`src/rtl/edge_arb_pkg.sv`:
```
// Shared definitions for the edge event arbiter.
//   arbState_e : two-state offer FSM encoding (IDLE, OFFER)
//   N_CH_DEF   : default channel count
//   CNT_W_DEF  : default drop counter width
//   satAdd     : saturating add used by the drop counter
package edge_arb_pkg;

  localparam int N_CH_DEF  = 4;
  localparam int CNT_W_DEF = 8;

  typedef enum logic {
    IDLE  = 1'b0,
    OFFER = 1'b1
  } arbState_e;

  // Adds two counts and clamps at maxVal. The 33-bit intermediate keeps the
  // comparison correct even when a + b wraps the 32-bit range.
  function automatic logic [31:0] satAdd(input logic [31:0] a,
                                         input logic [31:0] b,
                                         input logic [31:0] maxVal);
    logic [32:0] sum;
    sum = {1'b0, a} + {1'b0, b};
    if (sum > {1'b0, maxVal}) begin
      return maxVal;
    end
    return sum[31:0];
  endfunction

endpackage

```
`src/rtl/rr_pick.sv`:
```
// Combinational round-robin picker.
//   req     : request vector, one bit per channel
//   ptr     : channel with highest priority this cycle
//   gnt_idx : index of the first set request at or after ptr, wrapping
//   any     : at least one request is set
module rr_pick
  import edge_arb_pkg::*;
#(
  parameter int N_CH = N_CH_DEF
) (
  input  logic [N_CH-1:0]         req,
  input  logic [$clog2(N_CH)-1:0] ptr,
  output logic [$clog2(N_CH)-1:0] gnt_idx,
  output logic                    any
);

  localparam int IW = $clog2(N_CH);

  logic [2*N_CH-1:0] reqDbl;
  logic [2*N_CH-1:0] maskDbl;
  logic [2*N_CH-1:0] masked;
  int                pos;

  // The request vector is duplicated and every bit below ptr is masked off.
  // The lowest surviving bit is then the first request at or after ptr. The
  // upper copy supplies the wrapped-around requests, so no separate
  // wrap-around search is needed.
  always_comb begin
    reqDbl  = {req, req};
    maskDbl = '0;
    for (int j = 0; j < 2 * N_CH; j++) begin
      maskDbl[j] = (j >= int'(ptr));
    end
    masked = reqDbl & maskDbl;
    pos    = 0;
    for (int j = 2 * N_CH - 1; j >= 0; j--) begin
      if (masked[j]) begin
        pos = j;
      end
    end
    gnt_idx = (pos >= N_CH) ? IW'(pos - N_CH) : IW'(pos);
    any     = |req;
  end

endmodule

```
`src/rtl/edge_event_arbiter.sv`:
```
// Multi-channel rising-edge event collector with round-robin issue.
//   clk      : rising-edge clock
//   reset    : synchronous, active-high reset
//   x        : level inputs, already synchronous to clk
//   ev_valid : an event is being offered
//   ev_ready : the consumer accepts the offered event this cycle
//   ev_ch    : channel index of the offered event
//   ev_ovf   : further edges were merged into the offered event
//   drop_cnt : saturating count of merged (lost) edges since reset
module edge_event_arbiter
  import edge_arb_pkg::*;
#(
  parameter int N_CH  = N_CH_DEF,
  parameter int CNT_W = CNT_W_DEF
) (
  input  logic                    clk,
  input  logic                    reset,
  input  logic [N_CH-1:0]         x,
  output logic                    ev_valid,
  input  logic                    ev_ready,
  output logic [$clog2(N_CH)-1:0] ev_ch,
  output logic                    ev_ovf,
  output logic [CNT_W-1:0]        drop_cnt
);

  localparam int          IW      = $clog2(N_CH);
  localparam logic [31:0] CNT_MAX = 32'((64'd1 << CNT_W) - 64'd1);

  arbState_e         state_q, state_d;
  logic [N_CH-1:0]   x_q;
  logic [N_CH-1:0]   pend_q, pend_d;
  logic [N_CH-1:0]   ovf_q, ovf_d;
  logic [IW-1:0]     ptr_q, ptr_d;
  logic [IW-1:0]     ev_ch_q, ev_ch_d;
  logic              ev_ovf_q, ev_ovf_d;
  logic              ev_valid_q, ev_valid_d;
  logic [CNT_W-1:0]  drop_cnt_q, drop_cnt_d;

  logic [N_CH-1:0]   rise;
  logic [N_CH-1:0]   accMask;
  logic [N_CH-1:0]   dropMask;
  logic [31:0]       dropCount;
  logic              accept;
  logic [IW-1:0]     pickIdx;
  logic              anyPend;

  rr_pick #(
    .N_CH(N_CH)
  ) u_pick (
    .req    (pend_q),
    .ptr    (ptr_q),
    .gnt_idx(pickIdx),
    .any    (anyPend)
  );

  // The offer FSM. In IDLE it picks the next pending channel and freezes its
  // index into ev_ch; in OFFER it holds until the consumer takes the event.
  // ev_valid is registered from the next state so it never depends on
  // ev_ready combinationally and never drops without an accept.
  always_comb begin
    state_d    = state_q;
    ev_ch_d    = ev_ch_q;
    ev_ovf_d   = ev_ovf_q;
    ptr_d      = ptr_q;
    accept     = 1'b0;
    case (state_q)
      IDLE: begin
        if (anyPend) begin
          state_d  = OFFER;
          ev_ch_d  = pickIdx;
          ev_ovf_d = ovf_q[pickIdx];
        end
      end
      OFFER: begin
        if (ev_ready) begin
          accept   = 1'b1;
          state_d  = IDLE;
          ev_ovf_d = 1'b0;
          ptr_d    = (ev_ch_q == IW'(N_CH - 1)) ? '0 : ev_ch_q + IW'(1);
        end
      end
      default: state_d = IDLE;
    endcase
    ev_valid_d = (state_d == OFFER);
  end

  // Per-channel pending and overflow bookkeeping. An accept clears the
  // channel, but a rise landing in that same cycle re-arms pend as a fresh
  // event with a clean overflow flag. A rise on a channel that is already
  // pending and not being accepted is a merge: it marks overflow and is
  // counted as a dropped edge.
  always_comb begin
    rise      = x & ~x_q;
    accMask   = '0;
    for (int i = 0; i < N_CH; i++) begin
      accMask[i] = accept && (ev_ch_q == IW'(i));
    end
    dropMask  = rise & pend_q & ~accMask;
    pend_d    = (pend_q & ~accMask) | rise;
    ovf_d     = (ovf_q & ~accMask) | dropMask;
    dropCount = '0;
    for (int i = 0; i < N_CH; i++) begin
      dropCount = dropCount + 32'(dropMask[i]);
    end
    drop_cnt_d = CNT_W'(satAdd(32'(drop_cnt_q), dropCount, CNT_MAX));
  end

  // All state registers. x_q resets to ones so a line already high when
  // reset releases is not mistaken for a rising edge.
  always_ff @(posedge clk) begin
    if (reset) begin
      state_q    <= IDLE;
      x_q        <= '1;
      pend_q     <= '0;
      ovf_q      <= '0;
      ptr_q      <= '0;
      ev_ch_q    <= '0;
      ev_ovf_q   <= 1'b0;
      ev_valid_q <= 1'b0;
      drop_cnt_q <= '0;
    end else begin
      state_q    <= state_d;
      x_q        <= x;
      pend_q     <= pend_d;
      ovf_q      <= ovf_d;
      ptr_q      <= ptr_d;
      ev_ch_q    <= ev_ch_d;
      ev_ovf_q   <= ev_ovf_d;
      ev_valid_q <= ev_valid_d;
      drop_cnt_q <= drop_cnt_d;
    end
  end

  // During an offer the overflow flag follows the live ovf bit so that
  // merges arriving while the consumer stalls are still reported.
  assign ev_valid = ev_valid_q;
  assign ev_ch    = ev_ch_q;
  assign ev_ovf   = (state_q == OFFER) ? ovf_q[ev_ch_q] : ev_ovf_q;
  assign drop_cnt = drop_cnt_q;

endmodule
```
`config.mk`:
```
export PLATFORM = ihp-sg13g2
export DESIGN_NAME = edge_event_arbiter
export DESIGN_NICKNAME = d
export VERILOG_FILES = /design/src/rtl/edge_arb_pkg.sv /design/src/rtl/rr_pick.sv /design/src/rtl/edge_event_arbiter.sv
export SDC_FILE = /design/constraint.sdc
export NUM_CORES = 1
export LEC_CHECK = 0
export BUFFER_PORTS_ARGS = -buffer_cell sg13g2_buf_4
export CORE_MARGIN = 20
export CORE_UTILIZATION = 52
export CTS_CLUSTER_DIAMETER = 50
export DETAILED_ROUTE_END_ITERATION = 8
export HOLD_SLACK_MARGIN = 0.02
export PLACE_DENSITY = 0.74
export SYNTH_ARGS = -nofsm -noshare
export SYNTH_HDL_FRONTEND = slang
export SYNTH_SLANG_ARGS = --single-unit
```
`constraint.sdc`:
```
create_clock -name clk -period 2.2 [get_ports clk]
set_input_delay 0.11 -clock clk [delete_from_list [all_inputs] [get_ports clk]]
set_output_delay 0.11 -clock clk [all_outputs]
set_load 0.02 [all_outputs]
```
==> flow_summary.toml, run 1 <==
[outcome]
status = "completed"

[setup_path]
worstSetupPathType = "reg2reg"
arrival_ns = 1.96
critical_path.max_fanout = 8
required_ns = 2.28
critPathLaunchType = "flip-flop"
endpoint_kind = "flip-flop"

[timing]
period_minus_slack_ns = 1.88
hold-worst-slack_ns = 0.0709
rsz0062_at_grt = "false"
tightestPinTransition_ns = 0.345
clock.fmax_ghz = 0.531
finalClockSkew_ns = 0.00338
hold_violations = 0
setup_tns_ns = 0
slew_headroom_pct = 86.2
fanout_violations = 0
setup_viol = 0
finalCritPeriodShare_pct = 85.7
slew_violations = 0

[floorplanning]
start_util_pct = 56.2
die_w_um = 113
num_tap_cells = 0
dieArea_mm2 = 0.0128
core_mm2 = 0.00496
io_pins = 19
num_rows = 18
die_h_um = 113

[synth]
synth.avg_cell_area_um2 = 15.8
ys_seq_area_share_pct = 45.7
synth.most_common_cell = "dfrbpq_1"
syn_inst = 176
synthTopCellsByCount = "dfrbpq_1, a21oi_1, o21ai_1"
synth_area_mm2 = 0.00279
ys_seq_elements = 26
synth_cell_types = 31
ys_warn_count = 1
synth_top_cell_by_area = "dfrbpq_1"
synth_flop_cell = "dfrbpq_1"
yosysTopAreaCellShare_pct = 45.7
synthTopCellsByArea = "dfrbpq_1, a21oi_1, o21ai_1, a221oi_1, nor2_1"

[clock_tree]
clk_pin_slew_ns = 0.05
cts_hold_buffers = 0
clk_latency_ns = 0.20
clkSinkCount = 26
clockBufferDepth = 2
post-cts-setup-buffers = 0
cts_root_buf = "buf_4"
cts_resized = 0
htreeDepth = 2
cts_tree = "done"
cts_made_buffers = 5

[grt]
antenna_found_initial = 0
track_usage_pct = 5.75
grt_start_max_net_pins = 9
grt_overflow = 0
grt_pass1_wl_mm = 8.04
grt_pass1_vias = 1350

[finish]
antenna_cells = 0
fin_cells = 224
drive_above_1_share_pct = 10.7
utilization_pct = 65.3
area_delta_synth_final_pct = 16.3
nets = 231

[flow_run]
drv_cap = 0

[drt]
wl_metal2_mm = 2.83
routed_wl_mm = 4.94
ant_nets = 0
vias_per_cell = 5.99
drc = 0
wl_metal4_um = 114
via_count = 1341
drtIter0Drc = 57
dr.pass1.iters = 4
wl_per_cell_um = 22.0
wl_metal3_mm = 1.99

[place]
gp_congestion = 0.493
place_hpwl_mm = 4.04
portBuffers = 18
dpl.cell_count = 217

[power_and_ir_drop]
p_leak_nw = 121
ir_worst_vdd_mv = 1.72
power_density_mw_per_mm2 = 288
total_power_w = 0.000932

[worst_hold_path]
hold_class = "in2reg"
-- cell families (layout without fill, tap and decap cells) --
logic type | Yosys count | after routing | share of synthesized area, %
compound gates | 51 | 51 | 18.7
xor+xnor | 4 | 4 | 2.08
buf+inv | 23 | 46 | 7.09
flops | 26 | 26 | 45.7
mux | 5 | 5 | 4.68
other cells | 1 | 26 | 0.260
simple gates | 66 | 66 | 21.5
-- report_power, final --
part / internal [W] / total (W) / switching (W)
Sequential: 0.000650 / 0.000661 / 0.0000106
Combinational: 0.0000370 / 0.0000818 / 0.0000448
Clock: 0.0000868 / 0.000190 / 0.000103
-- metrics by stage --
| step | worst slack [ns] | area (um2) |
|---|---|---|
| floorplan | 0.643 | 2970 |
| global placement | 0.479 | 3160 |
| detailed placement | 0.357 | 3160 |
| CTS | 0.332 | 3240 |
| global route | 0.123 | 3240 |
| finish | 0.316 | 3240 |
-- cells in the final DEF, fill, tap and decap left out, types with 4 or more instances in the layout --
master    count
nor2b_1       7
and2_1        5
o21ai_1      16
nand3b_1      4
buf_1         6
or2_1         6
nand2_1      11
tiehi        26
nand2b_1      4
buf_4        23
nor2_1       14
inv_1        17
dfrbpq_1     26
a221oi_1      7
a21oi_1      21
-- worst paths after layout --
path,from,endpoint,slack (ns),depth (start not counted)
min,reset,drop_cnt[1],0.07,2
min reg2reg,ptr_q[0],ptr_q[0],0.31,2
max reg2reg,ev_ch[0],drop_cnt[4],0.32,8
max,ev_ch[0],drop_cnt[4],0.32,8
-- state kept, by name (all words and copies together), names as in the netlist --
name	count
pend_q	4
ovf_q	4
ev_valid	1
ev_ch	2
x_q	4
drop_cnt	8
ev_ovf_q	1
ptr_q	2
-- area by class of cell --
class                      instances  area (um2)
clock buffer                       5        72.6
inverter                          15        81.6
clock inverter                     2        10.9
fill                             266        1720
timing repair buffer              24         305
tie                               26         189
multi-input combinational        126        1310
sequential                        26        1270
-- critical path, cell delays in order (launching register included) --
cell and delay [ns]:
dfrbpq_1 0.26, nand3b_1 0.26, a221oi_1 0.21, or3_1 0.22, a221oi_1 0.12, a221oi_1 0.30
buf_1 0.20, nor2_1 0.06, mux2_1 0.13
-- metal layers --
layer	share of wire, %	track usage [%]
Metal3	40	7.90
Metal4	2.3	0
Metal2	57	16.2
Metal5	0	0
Power figures use the tool's default switching activity.
==> inputs of run 2 (changes only) <==
--- a/config.mk
+++ b/config.mk
@@ -8,10 +8,12 @@
 export BUFFER_PORTS_ARGS = -buffer_cell sg13g2_buf_4
 export CORE_MARGIN = 20
 export CORE_UTILIZATION = 52
+export CTS_BUF_LIST = sg13g2_buf_8
 export CTS_CLUSTER_DIAMETER = 50
 export DETAILED_ROUTE_END_ITERATION = 8
 export HOLD_SLACK_MARGIN = 0.02
 export PLACE_DENSITY = 0.74
+export RECOVER_POWER = 100
 export SYNTH_ARGS = -nofsm -noshare
 export SYNTH_HDL_FRONTEND = slang
 export SYNTH_SLANG_ARGS = --single-unit
==> flow_summary.toml, run 2 (synthesis results as in run 1) <==
[setup_path]
worstSetupPathType = "reg2reg"
critPathLaunchType = "flip-flop"
arrival_ns = 1.92
required_ns = 2.22
r2r_end = "drop_cnt[4]"
critical_path.max_fanout = 8
endpoint_kind = "flip-flop"
r2r_slack_ns = 0.31
r2r-start = "ev_ch[0]"
rr_worst_depth = 8

[drt]
wl_per_cell_um = 21.9
ant_nets = 0
wl_metal2_mm = 2.79
wl_metal3_mm = 2.01
vias_per_cell = 5.99
drtIter0Drc = 85
routed_wl_mm = 4.91
via_count = 1342
drc = 0
dr.pass1.iters = 4
wl_metal4_um = 115

[clock_tree]
cts_hold_buffers = 0
clk_latency_ns = 0.14
cts_made_buffers = 5
post-cts-setup-buffers = 0
clkSinkCount = 26
cts_tree = "done"
clk_pin_slew_ns = 0.03
htreeDepth = 2
cts_root_buf = "buf_8"
cts_resized = 0
clockBufferDepth = 2

[timing]
fanout_violations = 0
slew_headroom_pct = 86.4
hold_violations = 0
period_minus_slack_ns = 1.89
finalCritPeriodShare_pct = 86.1
tightestPinTransition_ns = 0.341
setup_slack_ns = 0.307
setup_viol = 0
setup_tns_ns = 0
slew_violations = 0
rsz0062_at_grt = "false"
finalClockSkew_ns = 0.00168
clock.fmax_ghz = 0.528

[finish]
largest_reg_flops = 8
nets = 231
fin_area_mm2 = 0.00319
drive_above_1_share_pct = 4.46
fillers = 269
final_cell_mix = "dfrbpq_1, tiehi, a21oi_1"
antenna_cells = 0
area_delta_synth_final_pct = 14.3
fin_cells = 224

[worst_hold_path]
hold_end = "x_q[1]"
hold_depth = 2
hold_class = "in2reg"
hp-start = "x[1]"

[place]
dpl.cell_count = 217
portBuffers = 18
post_dp_cell_area_mm2 = 0.00316
gp_congestion = 0.493
place_hpwl_mm = 4.04
pre_cts_slack_ns = 0.357

[power_and_ir_drop]
clkPwrFrac_pct = 27.7
ir_worst_vdd_mv = 3.63
p_sw_share_pct = 16.4
p_sw_w = 0.000168
p_comb_share_pct = 7.6
seqPwrFrac_pct = 64.7
power_density_mw_per_mm2 = 322
p_leak_nw = 123
internal_power_w = 0.000857

[grt]
grt_start_max_net_pins = 9
grt_pass1_vias = 1353
grt_overflow = 0
track_usage_pct = 5.70
grt_pass1_wl_mm = 8.02
antenna_found_initial = 0

[floorplanning]
num_tap_cells = 0
die_w_um = 113
start_util_pct = 56.2
core_mm2 = 0.00496
dieArea_mm2 = 0.0128
die_h_um = 113
io_pins = 19
num_rows = 18

[flow_run]
drv_cap = 0

[outcome]
status = "completed"
-- run 2: worst max path at each step --
| stage | start | endpoint | depth (start not counted) |
|---|---|---|---|
| 2_1_floorplan | ev_valid | drop_cnt[6] | 10 |
| 3_3_place_gp | ev_ch[0] | drop_cnt[4] | 8 |
| 3_5_place_dp | ev_ch[0] | drop_cnt[3] | 8 |
| 4_1_cts | ev_ch[0] | drop_cnt[3] | 8 |
| 5_1_grt | ev_ch[0] | drop_cnt[3] | 8 |
| 6_report | ev_ch[0] | drop_cnt[4] | 8 |
-- run 2: routing by layer --
| layer | track usage [%] | up-vias | part of all wire [%] |
|---|---|---|---|
| Metal1 | - | 710 | - |
| Metal2 | 15.9 | 608 | 57 |
| Metal3 | 7.96 | 24 | 41 |
| Metal4 | 0 | 0 | 2.3 |
| Metal5 | 0 | - | 0 |
-- run 2: critical path, stage by stage (launching register included) --
cell	delay [ns]
dfrbpq_1	0.24
nand3b_1	0.26
a221oi_1	0.22
or3_1	0.21
a21oi_1	0.14
a221oi_1	0.31
buf_1	0.20
nor2_1	0.06
mux2_1	0.13
-- run 2: layout make-up --
class	count	area (um2)	area share [%]
Clock buffer	5	118	3.70
Clock inverter	2	10.9	0.341
Inverter	15	81.6	2.56
Multi-Input combinational cell	126	1300	40.9
Sequential cell	26	1270	40.0
Tie cell	26	189	5.92
Timing Repair Buffer	24	210	6.60
-- run 2: power by group through the flow --
stage	clock network (W)	logic (W)	registers [W]
floorplan	0	0.0000606	0.000668
global placement	0	0.0000789	0.000668
detailed placement	0	0.0000809	0.000670
CTS	0.000290	0.0000812	0.000664
global route	0.000306	0.0000868	0.000665
finish	0.000284	0.0000778	0.000664
-- run 2: stage by stage --
stage | total power [W] | hold WS [ns] | util, %
CTS | 0.00104 | 0.126 | 66.2
floorplan | 0.000728 | 0.219 | -
global placement | 0.000747 | 0.275 | 63.6
global route | 0.00106 | 0.150 | 64.2
detailed placement | 0.000751 | 0.278 | 63.6
finish | 0.00103 | 0.154 | 64.2
==> inputs of run 3 (changes only) <==
--- a/config.mk
+++ b/config.mk
@@ -12,6 +12,7 @@
 export CTS_CLUSTER_DIAMETER = 50
 export DETAILED_ROUTE_END_ITERATION = 8
 export HOLD_SLACK_MARGIN = 0.02
+export MAX_ROUTING_LAYER = Metal4
 export PLACE_DENSITY = 0.74
 export RECOVER_POWER = 100
 export SYNTH_ARGS = -nofsm -noshare
==> flow_summary.toml, run 3 (synthesis results as in run 1) <==
[outcome]
status = "completed"

[timing]
slew_headroom_pct = 86.4
slew_violations = 0
tightestPinTransition_ns = 0.341
period_minus_slack_ns = 1.91
rsz0062_at_grt = "false"
setup_viol = 0
finalCritPeriodShare_pct = 86.6
setup_tns_ns = 0
finalClockSkew_ns = 0.00154
hold_violations = 0
fanout_violations = 0
clock.fmax_ghz = 0.525

[setup_path]
critPathLaunchType = "flip-flop"
critical_path.max_fanout = 8
worstSetupPathType = "reg2reg"
required_ns = 2.22
arrival_ns = 1.93
endpoint_kind = "flip-flop"

[clock_tree]
clkSinkCount = 26
cts_made_buffers = 5
htreeDepth = 2
cts_tree = "done"
clockBufferDepth = 2
post-cts-setup-buffers = 0
clk_pin_slew_ns = 0.03
cts_resized = 0
cts_root_buf = "buf_8"
clk_latency_ns = 0.14
cts_hold_buffers = 0

[drt]
dr.pass1.iters = 4
drtIter0Drc = 75
ant_nets = 0
wl_per_cell_um = 22.1
vias_per_cell = 5.96
drc = 0
routed_wl_mm = 4.95
via_count = 1334

[power_and_ir_drop]
total_power_w = 0.00102
p_leak_nw = 123
power_density_mw_per_mm2 = 322
ir_worst_vdd_mv = 3.62

[floorplanning]
num_rows = 18
core_mm2 = 0.00496
start_util_pct = 56.2
num_tap_cells = 0
die_h_um = 113
io_pins = 19
dieArea_mm2 = 0.0128
die_w_um = 113

[grt]
grt_start_max_net_pins = 9
track_usage_pct = 7.96
antenna_found_initial = 0
grt_overflow = 0
grt_pass1_wl_mm = 8.04
grt_pass1_vias = 1355

[finish]
largest_reg_flops = 8
utilization_pct = 64.2
antenna_cells = 0
final_cell_mix = "dfrbpq_1, tiehi, a21oi_1"
fin_area_mm2 = 0.00319
area_delta_synth_final_pct = 14.3
fin_cells = 224
drive_above_1_share_pct = 4.46
nets = 231

[place]
post_dp_cell_area_mm2 = 0.00316
portBuffers = 18
place_hpwl_mm = 4.04
dpl.cell_count = 217
gp_congestion = 0.607

[worst_hold_path]
hold_class = "in2reg"

[flow_run]
drv_cap = 0
==> run 3: final cells by class <==
| cell class | count | area [um2] |
|---|---|---|
| Timing Repair Buffer | 24 | 210 |
| Multi-Input combinational cell | 126 | 1300 |
| Clock buffer | 5 | 118 |
| Fill cell | 269 | 1780 |
| Sequential cell | 26 | 1270 |
| Clock inverter | 2 | 10.9 |
| Inverter | 15 | 81.6 |
| Tie cell | 26 | 189 |
==> run 3: power by group <==
part	total [W]	switching (W)	internal, W
Clock	0.000283	0.000113	0.000171
Combinational	0.0000779	0.0000448	0.0000331
Sequential	0.000664	0.0000104	0.000653
==> run 3: worst max-delay path, stage by stage, from the launching register on <==
cell and delay (ns):
dfrbpq_1 0.24, nand3b_1 0.26, a221oi_1 0.22, or3_1 0.21
a21oi_1 0.14, a221oi_1 0.32, buf_1 0.20, nor2_1 0.06
mux2_1 0.13
==> run 3: metrics by stage <==
| stage | hold WS, ns | setup WS [ns] |
|---|---|---|
| after floorplan | 0.219 | 0.643 |
| after global placement | 0.275 | 0.479 |
| after detailed placement | 0.278 | 0.357 |
| after CTS | 0.126 | 0.340 |
| after global routing | 0.150 | 0.114 |
| final | 0.153 | 0.294 |
==> run 3: worst paths after layout <==
| check | slack [ns] | depth (start not counted) | endpoint | from |
|---|---|---|---|---|
| setup / recovery | 0.29 | 8 | drop_cnt[4] | ev_ch[0] |
| hold / removal | 0.15 | 2 | x_q[1] | x[1] |
| setup reg to reg | 0.29 | 8 | drop_cnt[4] | ev_ch[0] |
| hold reg to reg | 0.31 | 2 | ptr_q[0] | ptr_q[0] |
==> run 3: routing by layer <==
| layer | vias to the layer above | share of wire, % | wire (um) | GRT usage [%] |
|---|---|---|---|---|
| Metal2 | 604 | 58 | 2870 | 16.0 |
| Metal1 | 710 | - | - | - |
| Metal3 | 20 | 41 | 2020 | 7.90 |
| Metal5 | - | 0 | 0 | - |
| Metal4 | 0 | 1.1 | 55 | 0 |
